$ cat src/rtl/spell_mem_pkg.sv
// Shared types and constants for the SPELL two-region memory.
// The optional wait-state feature is enabled by SPELL_MEM_WAIT_EN.
package spell_mem_pkg;

    typedef enum logic [1:0] {
        CLEAR = 2'd0,
        IDLE  = 2'd1,
        WAIT  = 2'd2,
        DONE  = 2'd3
    } state_t;

    localparam int DEF_CODE_DEPTH  = 32;
    localparam int DEF_DATA_DEPTH  = 8;
    localparam int DEF_ADDR_W      = 8;
    localparam int DEF_DATA_W      = 8;
    localparam int DEF_WAIT_CYCLES = 3;

    localparam logic REGION_CODE = 1'b0;
    localparam logic REGION_DATA = 1'b1;

    function automatic int max_depth(input int a, input int b);
        return (a > b) ? a : b;
    endfunction

endpackage

$ cat src/rtl/spell_mem_bank.sv
// Single-port word array with combinational read, write enable and a
// clear port used by the post-reset zeroing sequence.
module spell_mem_bank #(
    parameter int DEPTH  = 8,
    parameter int DATA_W = 8,
    parameter int ADDR_W = 8
) (
    input  logic              clock,
    input  logic              write_en,
    input  logic              clear_en,
    input  logic [ADDR_W-1:0] clear_idx,
    input  logic [ADDR_W-1:0] addr,
    input  logic [DATA_W-1:0] data_in,
    output logic [DATA_W-1:0] read_data,
    output logic              in_range
);

    localparam int IDX_W = (DEPTH > 1) ? $clog2(DEPTH) : 1;
    localparam int AW1   = ADDR_W + 1;
    // One extra bit so a depth of exactly 2**ADDR_W is representable.
    localparam logic [ADDR_W:0] DEPTH_V = AW1'(DEPTH);

    logic [DATA_W-1:0] mem [0:(2**IDX_W)-1];
    logic              clear_hit;

    assign in_range  = ({1'b0, addr} < DEPTH_V);
    assign clear_hit = clear_en && ({1'b0, clear_idx} < DEPTH_V);

    always_ff @(posedge clock) begin
        if (clear_hit)
            mem[clear_idx[IDX_W-1:0]] <= '0;
        else if (write_en && in_range)
            mem[addr[IDX_W-1:0]] <= data_in;
    end

    assign read_data = in_range ? mem[addr[IDX_W-1:0]] : '0;

endmodule

$ cat src/rtl/spell_mem_regions.sv
// Two-region (code/data) memory with post-reset clear and select/ready handshake.
// Define SPELL_MEM_WAIT_EN to insert WAIT_CYCLES wait states per access.
module spell_mem_regions
    import spell_mem_pkg::*;
#(
    parameter int CODE_DEPTH  = DEF_CODE_DEPTH,
    parameter int DATA_DEPTH  = DEF_DATA_DEPTH,
    parameter int ADDR_W      = DEF_ADDR_W,
    parameter int DATA_W      = DEF_DATA_W,
    parameter int WAIT_CYCLES = DEF_WAIT_CYCLES
) (
    input  logic              clock,
    input  logic              reset,
    input  logic              select,
    input  logic [ADDR_W-1:0] addr,
    input  logic [DATA_W-1:0] data_in,
    input  logic              memory_type_data,
    input  logic              write,
    output logic [DATA_W-1:0] data_out,
    output logic              data_ready,
    output logic              addr_error,
    output logic              busy
);

    localparam int CLEAR_COUNT = max_depth(CODE_DEPTH, DATA_DEPTH);
    localparam logic [ADDR_W-1:0] CLEAR_LAST = ADDR_W'(CLEAR_COUNT - 1);

`ifdef SPELL_MEM_WAIT_EN
    localparam bit WAIT_ON = (WAIT_CYCLES != 0);
    logic [3:0] wait_cnt;
`else
    // WAIT_CYCLES has no effect without the wait-state build option.
    localparam bit WAIT_ON = 1'b0 && (WAIT_CYCLES != 0);
`endif

    state_t            state;
    state_t            next_state;
    logic [ADDR_W-1:0] clear_idx;
    logic              access;
    logic              clear_en;
    logic              code_we;
    logic              data_we;
    logic              code_in_range;
    logic              data_in_range;
    logic              sel_in_range;
    logic [DATA_W-1:0] code_rdata;
    logic [DATA_W-1:0] data_rdata;
    logic [DATA_W-1:0] sel_rdata;

    always_ff @(posedge clock) begin
        if (reset)
            state <= CLEAR;
        else
            state <= next_state;
    end

    always_comb begin
        next_state = state;
        access     = 1'b0;
        case (state)
            CLEAR: if (clear_idx == CLEAR_LAST) next_state = IDLE;
            IDLE: begin
                if (select) begin
                    next_state = WAIT_ON ? WAIT : DONE;
                    access     = !WAIT_ON;
                end
            end
            WAIT: begin
`ifdef SPELL_MEM_WAIT_EN
                if (!select)
                    next_state = IDLE;
                else if (wait_cnt == 4'd1) begin
                    next_state = DONE;
                    access     = 1'b1;
                end
`else
                next_state = IDLE;
`endif
            end
            DONE: if (!select) next_state = IDLE;
            default: next_state = CLEAR;
        endcase
        // A write racing a reset is dropped.
        if (reset) access = 1'b0;
    end

    always_comb begin
        busy         = (state == CLEAR);
        data_ready   = (state == DONE);
        clear_en     = (state == CLEAR);
        code_we      = access && write && (memory_type_data == REGION_CODE);
        data_we      = access && write && (memory_type_data == REGION_DATA);
        sel_in_range = (memory_type_data == REGION_DATA) ? data_in_range : code_in_range;
        sel_rdata    = (memory_type_data == REGION_DATA) ? data_rdata : code_rdata;
    end

    always_ff @(posedge clock) begin
        if (reset)
            clear_idx <= '0;
        else if (state == CLEAR)
            clear_idx <= clear_idx + ADDR_W'(1);
    end

`ifdef SPELL_MEM_WAIT_EN
    always_ff @(posedge clock) begin
        if (reset)
            wait_cnt <= '0;
        else if (state == IDLE && select)
            wait_cnt <= 4'(WAIT_CYCLES);
        else if (state == WAIT)
            wait_cnt <= wait_cnt - 4'd1;
    end
`endif

    always_ff @(posedge clock) begin
        if (reset) begin
            data_out   <= '0;
            addr_error <= 1'b0;
        end else if (access) begin
            addr_error <= !sel_in_range;
            if (!write)
                data_out <= sel_rdata;
        end else if (state == DONE && !select) begin
            addr_error <= 1'b0;
        end
    end

    spell_mem_bank #(
        .DEPTH (CODE_DEPTH),
        .DATA_W(DATA_W),
        .ADDR_W(ADDR_W)
    ) code_bank (
        .clock    (clock),
        .write_en (code_we),
        .clear_en (clear_en),
        .clear_idx(clear_idx),
        .addr     (addr),
        .data_in  (data_in),
        .read_data(code_rdata),
        .in_range (code_in_range)
    );

    spell_mem_bank #(
        .DEPTH (DATA_DEPTH),
        .DATA_W(DATA_W),
        .ADDR_W(ADDR_W)
    ) data_bank (
        .clock    (clock),
        .write_en (data_we),
        .clear_en (clear_en),
        .clear_idx(clear_idx),
        .addr     (addr),
        .data_in  (data_in),
        .read_data(data_rdata),
        .in_range (data_in_range)
    );

endmodule

$ cat config.mk
export PLATFORM = asap7
export DESIGN_NAME = spell_mem_regions
export DESIGN_NICKNAME = d
export VERILOG_FILES = /design/src/rtl/spell_mem_pkg.sv /design/src/rtl/spell_mem_bank.sv /design/src/rtl/spell_mem_regions.sv
export SDC_FILE = /design/constraint.sdc
export NUM_CORES = 1
export LEC_CHECK = 0
export ABC_AREA = 1
export ABC_CLOCK_PERIOD_IN_PS = 570
export BUFFER_PORTS_ARGS = -buffer_cell BUFx2_ASAP7_75t_R
export CORE_ASPECT_RATIO = 1.1
export CORE_UTILIZATION = 40
export CORNER = TC
export CTS_CLUSTER_DIAMETER = 8
export DETAILED_ROUTE_END_ITERATION = 10
export GPL_TIMING_DRIVEN = 0
export HOLD_SLACK_MARGIN = 3.0
export PLACE_DENSITY = 0.67
export SLEW_MARGIN = 20
export SYNTH_ARGS = -nofsm -noshare
export SYNTH_HDL_FRONTEND = slang
export SYNTH_SLANG_ARGS = --single-unit
$ cat constraint.sdc
# times in ps, capacitances in fF
create_clock -name clock -period 570 [get_ports clock]
set_clock_uncertainty 15 [all_clocks]
set_input_delay 57 -clock clock [delete_from_list [all_inputs] [get_ports clock]]
set_output_delay 57 -clock clock [all_outputs]
set_load 5 [all_outputs]
==> reports/results.ini, run 1 <==
[status]
status = finished, final reports clean

[floorplanning]
die-area_um2 = 967
io_pins = 32
row_count = 112
core_region_area_um2 = 838
fp.dieH_um = 32.5
die_x_um = 29.7
start_util_pct = 40.4

[routing]
antenna_left = 0
first_iter_violations = 360
avgViaCountPerCell = 7.93
totalWireLength_um = 9550
drc = 0
vias = 23700
avgRoutedWirePerCell_um = 3.19
drt-pass1-iter-count = 4

[critical_path]
worst_path_max_delay_cell = NAND2x1
path_buf_inv = 2
rr_endpoint = code_bank.mem[7][0]
startpoint_type = flip-flop
rr_worst_depth = 10
critical_path_class = flip-flop to flip-flop
endpoint_kind = flip-flop
reg2reg_from = state[1]
crit_required_ps = 641
cp_top_family = simple AND/OR/NAND/NOR gates
r2r_slack_ps = 126
crit_chain = INVx1 > NOR2x1 > NAND3x2 > OAI21x1 > NAND2x1 > NOR2x2 > NAND2x2 > BUFx6f > OAI21x1 > NAND2x2
cp_max_fo = 10
worst_ep_arrival_time_ps = 515
critPathMaxStageDelay_ps = 74

[timing]
setup_viol = 0
slew_headroom_pct = 49.1
rsz0062_at_grt = false
drv_slew = 0
setup_slack_ps = 126
worstMarginPinSlew_ps = 163
holdWs_ps = 10.7
finalCritPeriodShare_pct = 77.9
finalHoldViolations = 0
fmaxAchievable_ghz = 2.25
finalSetupTns_ps = 0
period_needed_ps = 444

[yosys]
ys_types = 29
synth-seq-cells = 339
synth_area_leaders = DFFHQNx1 (29%), NAND3x1 (15%), OAI21x1 (15%), NAND2x2 (7.4%), NAND2x1 (7.3%)
synth_area_per_cell_um2 = 0.130
syn_area_um2 = 339
ys_seq_area_share_pct = 29.2
syn_inst = 2615
synth.largest_area_cell = DFFHQNx1
yosysWarnings = 1
syn_nets = 2636
yosys.area.top_type_share_pct = 29.2

[layout]
postLayoutCellArea_um2 = 364
fin_nets = 2705
area.growth.synth_to_final_pct = 7.30
antenna_cells = 0
drive_above_1_share_pct = 23.6
stdcell_count = 2989
final_util_pct = 43.4

[clock_network]
cts_tree = done
cts_sinks = 339
clk_latency_ps = 106
clkTransAtPathRegs_ps = 14
cts_inserted_buffers = 31
cts-root-buf = BUFx8
cts_buffer_depth = 3
post_cts_resized = 0
cts_htree_levels = 1

[placement]
dp_hpwl_um = 6900
gp_congestion = 0.638
placed_area_um2 = 349
post-place-ws_ps = 118
io_buffers = 27
dp_cells = 2923

[power_and_ir_drop]
finalPower_mw = 1.72
powerDensity_nw_per_um2 = 4740
vdd_drop_max_uv = 3080
power.leakage_nw = 327

[global_route]
grt_pass1_vias = 21000
grt-ovfl-total = 0
grt_pass1_wl_um = 13500
use_m4_pct = 2.90
grt-busiest-layer = M2
grtUsageTotal_pct = 11.6
grt_max_degree = 19
grt.m3_usage_pct = 24.3
gr-usage-m2_pct = 26.1

[run]
cap_violations = 0

[min_path]
whs_endpoint = code_bank.mem[1][7]
worstHoldPathCells = 5
hold_start = data_in[7]
holdCritPathClass = primary input to flip-flop

[cells by family after synthesis]
group           synth area share (%)
simple gates                    35.5
compound gates                  24.3
buf+inv                         11.0
flops                           29.2
[cells in the mapped netlist]
master,number
AO32x1,1
BUFx3,75
AND4x1,1
NOR2x1,110
AOI211x1,12
OR3x1,8
INVx4,1
OAI21x1,432
AND3x1,16
NAND3x2,2
BUFx6f,34
AOI21x1,130
BUFx2,121
OAI22x1,6
AO21x1,51
NAND3x1,324
INVx1,353
BUFx5,1
DFFHQNx1,339
INVx5,1
NAND2x1,284
NOR3x2,9
NOR2x2,11
OA21x2,91
AND2x2,14
NOR3x1,2
NAND2x2,173
INVx2,2
BUFx4,11
[layer usage]
metal	routed length [µm]	up-vias	share of wire (%)
M7	24	-	0.25
M6	12	9	0.13
M5	358	9	3.7
M4	1000	230	10
M3	4740	1530	50
M2	3410	13400	36
M1	-	8503	-
[power by group]
part	internal, mW	total (mW)	switching (mW)
registers	0.709	0.710	0.000872
clock network	0.461	0.792	0.331
logic	0.0519	0.221	0.169
[worst register-to-register path: stages (launching register included)]
cell and delay, ps:
DFFHQNx1 72, INVx1 20, NOR2x1 20, NAND3x2 39
OAI21x1 24, NAND2x1 74, NOR2x2 48, NAND2x2 38
BUFx6f 37, OAI21x1 21, NAND2x2 16
[area by class of cell]
type                       instances  area, µm²
fill                            4027        474
multi-input combinational       1677        203
sequential                       339       98.9
buffer                           242       21.6
inverter                         357       15.7
clock buffer                      40       11.8
tap                              281       8.19
timing repair buffer              36       2.62
clock inverter                    17       2.08
[cell usage in the layout (no fill, tap or decap), drive strengths merged, types with 51 or more instances in the layout]
cell type / Yosys / layout
INV: 357 / 373
AO21: 51 / 51
NOR2: 121 / 121
OAI21: 432 / 432
DFFHQN: 339 / 339
NAND2: 457 / 457
NAND3: 326 / 326
AOI21: 130 / 130
OA21: 91 / 91
BUF: 242 / 318
[worst max path at each step]
stage,from,to,slack (ps),cells past startpoint
2_1_floorplan,state[1],code_bank.mem[21][0],182,10
3_3_place_gp,reset,code_bank.mem[0][0],123,11
3_5_place_dp,reset,code_bank.mem[7][0],118,11
4_1_cts,state[1],code_bank.mem[3][3],132,10
5_1_grt,state[1],code_bank.mem[7][1],113,10
6_report,state[1],code_bank.mem[7][0],126,10
[registers in the layout, indices dropped and copies added (netlist names)]
name	cells
code_bank.mem	256
data_out	8
addr_error	1
state	2
clear_idx	8
data_bank.mem	64
[what timing repair did]
item,in CTS,in global routing
endpoints found under the hold margin,18,0
hold buffers,9,0
setup buffers,0,0
(Power assumes the default switching activity.)
==> inputs of run 2 (changes only) <==
--- a/config.mk
+++ b/config.mk
@@ -6,7 +6,7 @@
 export NUM_CORES = 1
 export LEC_CHECK = 0
 export ABC_AREA = 1
-export ABC_CLOCK_PERIOD_IN_PS = 570
+export ABC_CLOCK_PERIOD_IN_PS = 443
 export BUFFER_PORTS_ARGS = -buffer_cell BUFx2_ASAP7_75t_R
 export CORE_ASPECT_RATIO = 1.1
 export CORE_UTILIZATION = 40
==> constraint.sdc (replaced) <==
# times in ps, capacitances in fF
create_clock -name clock -period 443 [get_ports clock]
set_clock_uncertainty 15 [all_clocks]
set_input_delay 44.3 -clock clock [delete_from_list [all_inputs] [get_ports clock]]
set_output_delay 44.3 -clock clock [all_outputs]
set_load 5 [all_outputs]
==> run 2 against run 1 <==
  * Final area increased by 0.41%
  * Via count decreased by 0.38%
  * Flip-flop and latch count unchanged
  * Largest cell class unchanged
  * Largest power group unchanged
  * Highest routed layer unchanged
==> reports/results.ini, run 2 (same netlist as run 1, synthesis figures left out) <==
[status]
status = finished, final reports clean

[routing]
first_iter_violations = 400  ; +11%
drc = 0  ; unchanged
avgViaCountPerCell = 7.87  ; -0.77%
drt-pass1-iter-count = 7  ; +3
vias = 23600  ; -0.38%
avgRoutedWirePerCell_um = 3.18  ; -0.39%
totalWireLength_um = 9550  ; about the same
antenna_left = 0  ; unchanged

[floorplanning]
start_util_pct = 40.4  ; unchanged
row_count = 112  ; unchanged
core_region_area_um2 = 838  ; unchanged
die_x_um = 29.7  ; unchanged
die-area_um2 = 967  ; unchanged
io_pins = 32  ; unchanged
fp.dieH_um = 32.5  ; unchanged

[layout]
layout_common_cells = OAI21x1 (432), INVx1 (353), DFFHQNx1 (339)
stdcell_count = 3001  ; +0.40%
drive_above_1_share_pct = 24.0  ; +0.41 points
largest_register_ffs = 256  ; unchanged
final_common_cell = OAI21x1
area.growth.synth_to_final_pct = 7.75
antenna_cells = 0  ; unchanged
fin_nets = 2717  ; +0.44%

[critical_path]
crit_top_cell = NAND2x2
endpoint_kind = flip-flop
reg2reg_from = state[0]
cp_max_fo = 10  ; unchanged
worst_ep_arrival_time_ps = 502  ; -13 ps
critical_path_class = flip-flop to flip-flop
critical_path.startpoint = state[0]
path_buf_inv = 5  ; +3
startpoint_type = flip-flop
crit_chain = BUFx6f > INVx2 > NAND2x2 > NOR3x2 > NAND2x2 > NAND2x1 > OAI21x1 > INVx1 > NAND2x1 > BUFx2 > BUFx3 > OAI21x1 > NAND2x2
worst_path_max_delay_cell = DFFHQNx1
crit_required_ps = 511  ; -130 ps
critPathMaxStageDelay_ps = 54  ; -20 ps
cp_top_family = buffers and inverters

[placement]
gp_congestion = 0.638  ; unchanged
dp_cells = 2923  ; unchanged
io_buffers = 27  ; unchanged
dp_hpwl_um = 6900  ; unchanged

[global_route]
grt_pass1_vias = 21000  ; +0.14%
grt_pass1_wl_um = 13500  ; +0.19%
grtUsageTotal_pct = 11.6  ; +0.025 points
grt-ovfl-total = 0  ; unchanged
grt_max_degree = 19  ; unchanged

[timing]
setup_viol = 0  ; unchanged
period_needed_ps = 434  ; -10.2 ps
worstMarginPinSlew_ps = 114  ; -48.3 ps
finalCritPeriodShare_pct = 98.0  ; +20 points
drv_slew = 0  ; unchanged
finalHoldViolations = 0  ; unchanged
fmaxAchievable_ghz = 2.30  ; +2.3%
slew_headroom_pct = 64.2  ; +15 points
rsz0062_at_grt = true
holdWs_ps = 7.13  ; -3.55 ps

[power_and_ir_drop]
cell_internal_pwr_mw = 1.57  ; +29%
swShare_pct = 29.1  ; about the same
seq_power_share_pct = 41.1  ; about the same
p_clk_share_pct = 45.9  ; about the same
switchingPower_mw = 0.645  ; +29%
vdd_drop_max_uv = 3910  ; +27%
comb_power_share_pct = 12.9  ; about the same
power.leakage_nw = 330  ; +0.86%
powerDensity_nw_per_um2 = 6080  ; +28%

[clock_network]
cts_htree_levels = 1  ; unchanged
cts-root-buf = BUFx8
cts_tree = done
clk_latency_ps = 107  ; about the same
cts_sinks = 339  ; unchanged
cts_inserted_buffers = 31  ; unchanged
clkTransAtPathRegs_ps = 15  ; about the same
cts_buffer_depth = 3  ; unchanged

[min_path]
holdCritPathClass = primary input to flip-flop
hold_start = data_in[1]

[run]
cap_violations = 0  ; unchanged

==> run 2: cell count changes in the layout (fill, tap and decap cells not counted) <==
| cell | delta |
|---|---|
| NAND2x2 | +2 |
| BUFx3 | -2 |
| BUFx4 | -1 |
| BUFx6f | +3 |
| BUFx4f | +8 |
| NAND2x1 | -2 |
| BUFx2 | +4 |
==> run 2: power groups by stage <==
stage / clock (mW) / combinational (mW) / sequential, mW
finish: 1.02 / 0.287 / 0.913
global route: 1.05 / 0.292 / 0.912
CTS: 1.02 / 0.281 / 0.915
detailed placement: 0 / 0.278 / 0.942
global placement: 0 / 0.277 / 0.942
floorplan: 0 / 0.218 / 0.942
==> run 2: final timing paths <==
| check | slack [ps] | end | depth (start not counted) |
|---|---|---|---|
| min | 7 | code_bank.mem[21][1] | 5 |
| max | 9 | code_bank.mem[3][3] | 13 |
| min reg2reg | 47 | data_bank.mem[7][5] | 3 |
| max reg2reg | 9 | code_bank.mem[3][3] | 13 |
==> run 2: worst register-to-register path, stage delays in order (launching register included) <==
cell      delay, ps
DFFHQNx1         54
BUFx6f           23
INVx2            10
NAND2x2          16
NOR3x2           35
NAND2x2          39
NAND2x1          24
OAI21x1          19
INVx1            21
NAND2x1          14
BUFx2            47
BUFx3            57
OAI21x1          21
NAND2x2          15
==> run 2: stage by stage <==
step	TNS [ps]	total power [mW]	utilization [%]	cell area [µm²]	setup slack (ps)
5_1_grt	-9.81	2.25	43.6	365	-2.58
6_report	0	2.22	43.6	365	8.98
3_3_place_gp	0	1.22	41.7	349	8.40
2_1_floorplan	0	1.16	-	339	55.0
3_5_place_dp	0	1.22	41.7	349	3.40
4_1_cts	0	2.21	43.5	364	5.39
==> run 2: final cells by class <==
cell class / count / area [µm²]
Fill cell: 4025 / 473
Multi-Input combinational cell: 1677 / 203
Sequential cell: 339 / 98.9
Buffer: 242 / 21.8
Inverter: 357 / 15.7
Clock buffer: 40 / 11.8
Tap cell: 281 / 8.19
Timing Repair Buffer: 48 / 3.75
Clock inverter: 17 / 2.08
==> run 2: repair_timing <==
item                                    in CTS  in global routing
endpoints found under the hold margin       26                  0
endpoints found under the setup margin       0                178
hold buffers                                16                  0
gates resized for setup                      0                 13
setup buffers                                0                  5
==> run 2: per-layer routing <==
metal	wire [µm]	vias to the layer above	track usage [%]
M7	24	-	0.250
M6	15	9	0.147
M5	372	14	2.75
M4	1020	240	3.03
M3	4710	1474	24.3
M1	-	8526	-
M2	3410	13400	26.1
==> inputs of run 3 (changes only) <==
--- a/config.mk
+++ b/config.mk
@@ -16,6 +16,7 @@
 export GPL_TIMING_DRIVEN = 0
 export HOLD_SLACK_MARGIN = 3.0
 export PLACE_DENSITY = 0.67
+export RECOVER_POWER = 50
 export SLEW_MARGIN = 20
 export SYNTH_ARGS = -nofsm -noshare
 export SYNTH_HDL_FRONTEND = slang
==> run 3 against run 2 <==
  * Critical path depth stayed put
  * Global-route usage unchanged
  * Highest routed layer unchanged
  * Combinational power barely moved
  * Critical path type unchanged
  * Largest cell class unchanged
  * Via count grew 0.79%
  * Sequential power hardly changed
  * Register-to-register slack got worse by 2 ps
==> reports/results.ini, run 3 (same netlist as run 1, synthesis figures left out) <==
[routing]
antenna_left = 0  ; unchanged
wl_m3_um = 4740  ; +0.49%
avgRoutedWirePerCell_um = 3.19  ; +0.21%
totalWireLength_um = 9570  ; +0.21%
drt-pass1-iter-count = 4  ; -3
avgViaCountPerCell = 7.94  ; +0.79%
first_iter_violations = 399  ; -0.25%
wl_m2_um = 3410  ; +0.15%
drc = 0  ; unchanged
wl_m4_um = 1020  ; unchanged
vias = 23800  ; +0.79%

[timing]
holdWs_ps = 7.66  ; +0.522 ps
slew_headroom_pct = 63.6  ; -0.62 points
drv_slew = 0  ; unchanged
setup_viol = 0  ; unchanged
worstMarginPinSlew_ps = 116  ; +2.00 ps
setup_slack_ps = 7.23  ; -1.75 ps
rsz0062_at_grt = true
period_needed_ps = 436  ; +1.75 ps
finalCritPeriodShare_pct = 98.4  ; +0.39 points
fmaxAchievable_ghz = 2.29  ; -0.40%
finalHoldViolations = 0  ; unchanged

[critical_path]
reg2reg_from = state[0]
cp_max_fo = 10  ; unchanged
startpoint_type = flip-flop
crit_chain = BUFx6f > INVx2 > NAND2x2 > NOR3x2 > NAND2x2 > NAND2x1 > OAI21x1 > INVx1 > NAND2x1 > BUFx2 > BUFx3 > OAI21x1 > NAND2x2
rr_worst_depth = 13  ; unchanged
r2r_slack_ps = 7  ; -2 ps
crit_top_cell = NAND2x2
crit_required_ps = 512  ; about the same
worst_ep_arrival_time_ps = 505  ; +2 ps
endpoint_kind = flip-flop
critPathMaxStageDelay_ps = 54  ; about the same
worst_path_max_delay_cell = DFFHQNx1
rr_endpoint = code_bank.mem[3][1]
critical_path_class = flip-flop to flip-flop

[layout]
layout_common_cells = OAI21x1 (432), INVx1 (353), DFFHQNx1 (339)
drive_above_1_share_pct = 24.0  ; -0.037 points
final_common_cell = OAI21x1
largest_register_ffs = 256  ; unchanged
nFillCells = 4036  ; +0.27%
fin_nets = 2717  ; unchanged
regArea_um2 = 98.9  ; unchanged
area.growth.synth_to_final_pct = 7.65  ; about the same
final_util_pct = 43.5  ; about the same
antenna_cells = 0  ; unchanged
multiInputGateArea_um2 = 203  ; about the same

[floorplanning]
core_region_area_um2 = 838  ; unchanged
io_pins = 32  ; unchanged
fp.dieH_um = 32.5  ; unchanged
row_count = 112  ; unchanged
die-area_um2 = 967  ; unchanged
start_util_pct = 40.4  ; unchanged
die_x_um = 29.7  ; unchanged

[placement]
io_buffers = 27  ; unchanged
dp_hpwl_um = 6900  ; unchanged
post-place-ws_ps = 3.40  ; unchanged
gp_congestion = 0.638  ; unchanged

[power_and_ir_drop]
comb_power_share_pct = 12.9  ; about the same
seq_power_share_pct = 41.2  ; about the same
cell_internal_pwr_mw = 1.57  ; about the same
vdd_drop_max_uv = 3900  ; about the same
power.leakage_nw = 329  ; -0.18%
p_clk_share_pct = 46.0  ; about the same
powerDensity_nw_per_um2 = 6080  ; about the same
finalPower_mw = 2.22  ; about the same
swShare_pct = 29.1  ; about the same
switchingPower_mw = 0.645  ; about the same

[clock_network]
cts_sinks = 339  ; unchanged
cts_inserted_buffers = 31  ; unchanged
clk_latency_ps = 107  ; about the same
clkTransAtPathRegs_ps = 16  ; about the same
cts-root-buf = BUFx8
cts_htree_levels = 1  ; unchanged
cts_buffer_depth = 3  ; unchanged
cts_tree = done

[global_route]
grt_max_degree = 19  ; unchanged
grt-ovfl-total = 0  ; unchanged
grt_pass1_vias = 21000  ; unchanged
grtUsageTotal_pct = 11.6  ; unchanged
grt_pass1_wl_um = 13500  ; unchanged

[min_path]
hold_start = data_in[1]
holdCritPathClass = primary input to flip-flop
whs_endpoint = code_bank.mem[21][1]
worstHoldPathCells = 5  ; unchanged

[run]
cap_violations = 0  ; unchanged

[status]
status = finished, final reports clean

## run 3: power groups by stage
stage	clock (mW)	combinational, mW	sequential [mW]
2_1_floorplan	0	0.218	0.942
3_3_place_gp	0	0.277	0.942
3_5_place_dp	0	0.278	0.942
4_1_cts	1.02	0.281	0.915
5_1_grt	1.05	0.290	0.912
6_report	1.02	0.286	0.913
## run 3: repair_timing
action	4_1_cts	5_1_grt
endpoints found under the hold margin	26	0
hold buffers	16	0
setup endpoints to repair	0	178
gates resized for setup	0	13
setup buffers	0	5
## run 3: through the flow
step,setup TNS (ps),std cells,instance area [µm²]
4_1_cts,0,2996,364
2_1_floorplan,0,2615,339
6_report,0,3001,365
3_3_place_gp,0,2923,349
5_1_grt,-12.5,3001,365
3_5_place_dp,0,2923,349
## run 3: how the worst max path moves through the flow
| stage | start | endpoint | slack [ps] | cells past startpoint |
|---|---|---|---|---|
| after global placement | reset | code_bank.mem[0][0] | 8 | 11 |
| after detailed placement | reset | code_bank.mem[7][0] | 3 | 11 |
| after floorplan | state[1] | code_bank.mem[21][0] | 55 | 10 |
| after global routing | state[0] | code_bank.mem[3][1] | -3 | 12 |
| final | state[0] | code_bank.mem[3][1] | 7 | 13 |
| after CTS | state[1] | code_bank.mem[3][3] | 5 | 10 |
## run 3: cell type report
class,instances,share of cell area (%)
buffer,242,5.94
clock buffer,40,3.25
clock inverter,17,0.572
inverter,357,4.32
multi-input combinational,1677,55.5
sequential,339,27.1
tap,281,2.25
timing repair buffer,48,1.03
## run 3: critical path, delay by kind of cell (launching register included)
family	cells	cell delay, ps
simple gates	6	139
compound gates	2	38
flops	1	54
buf+inv	5	149
## run 3: routing by layer
| layer | global-route usage (%) | vias to the layer above | share of wire, % |
|---|---|---|---|
| M5 | 2.75 | 12 | 3.8 |
| M2 | 26.1 | 13500 | 36 |
| M3 | 24.3 | 1511 | 49 |
| M7 | 0.250 | - | 0.25 |
| M4 | 3.03 | 228 | 11 |
| M1 | - | 8527 | - |
| M6 | 0.147 | 9 | 0.15 |
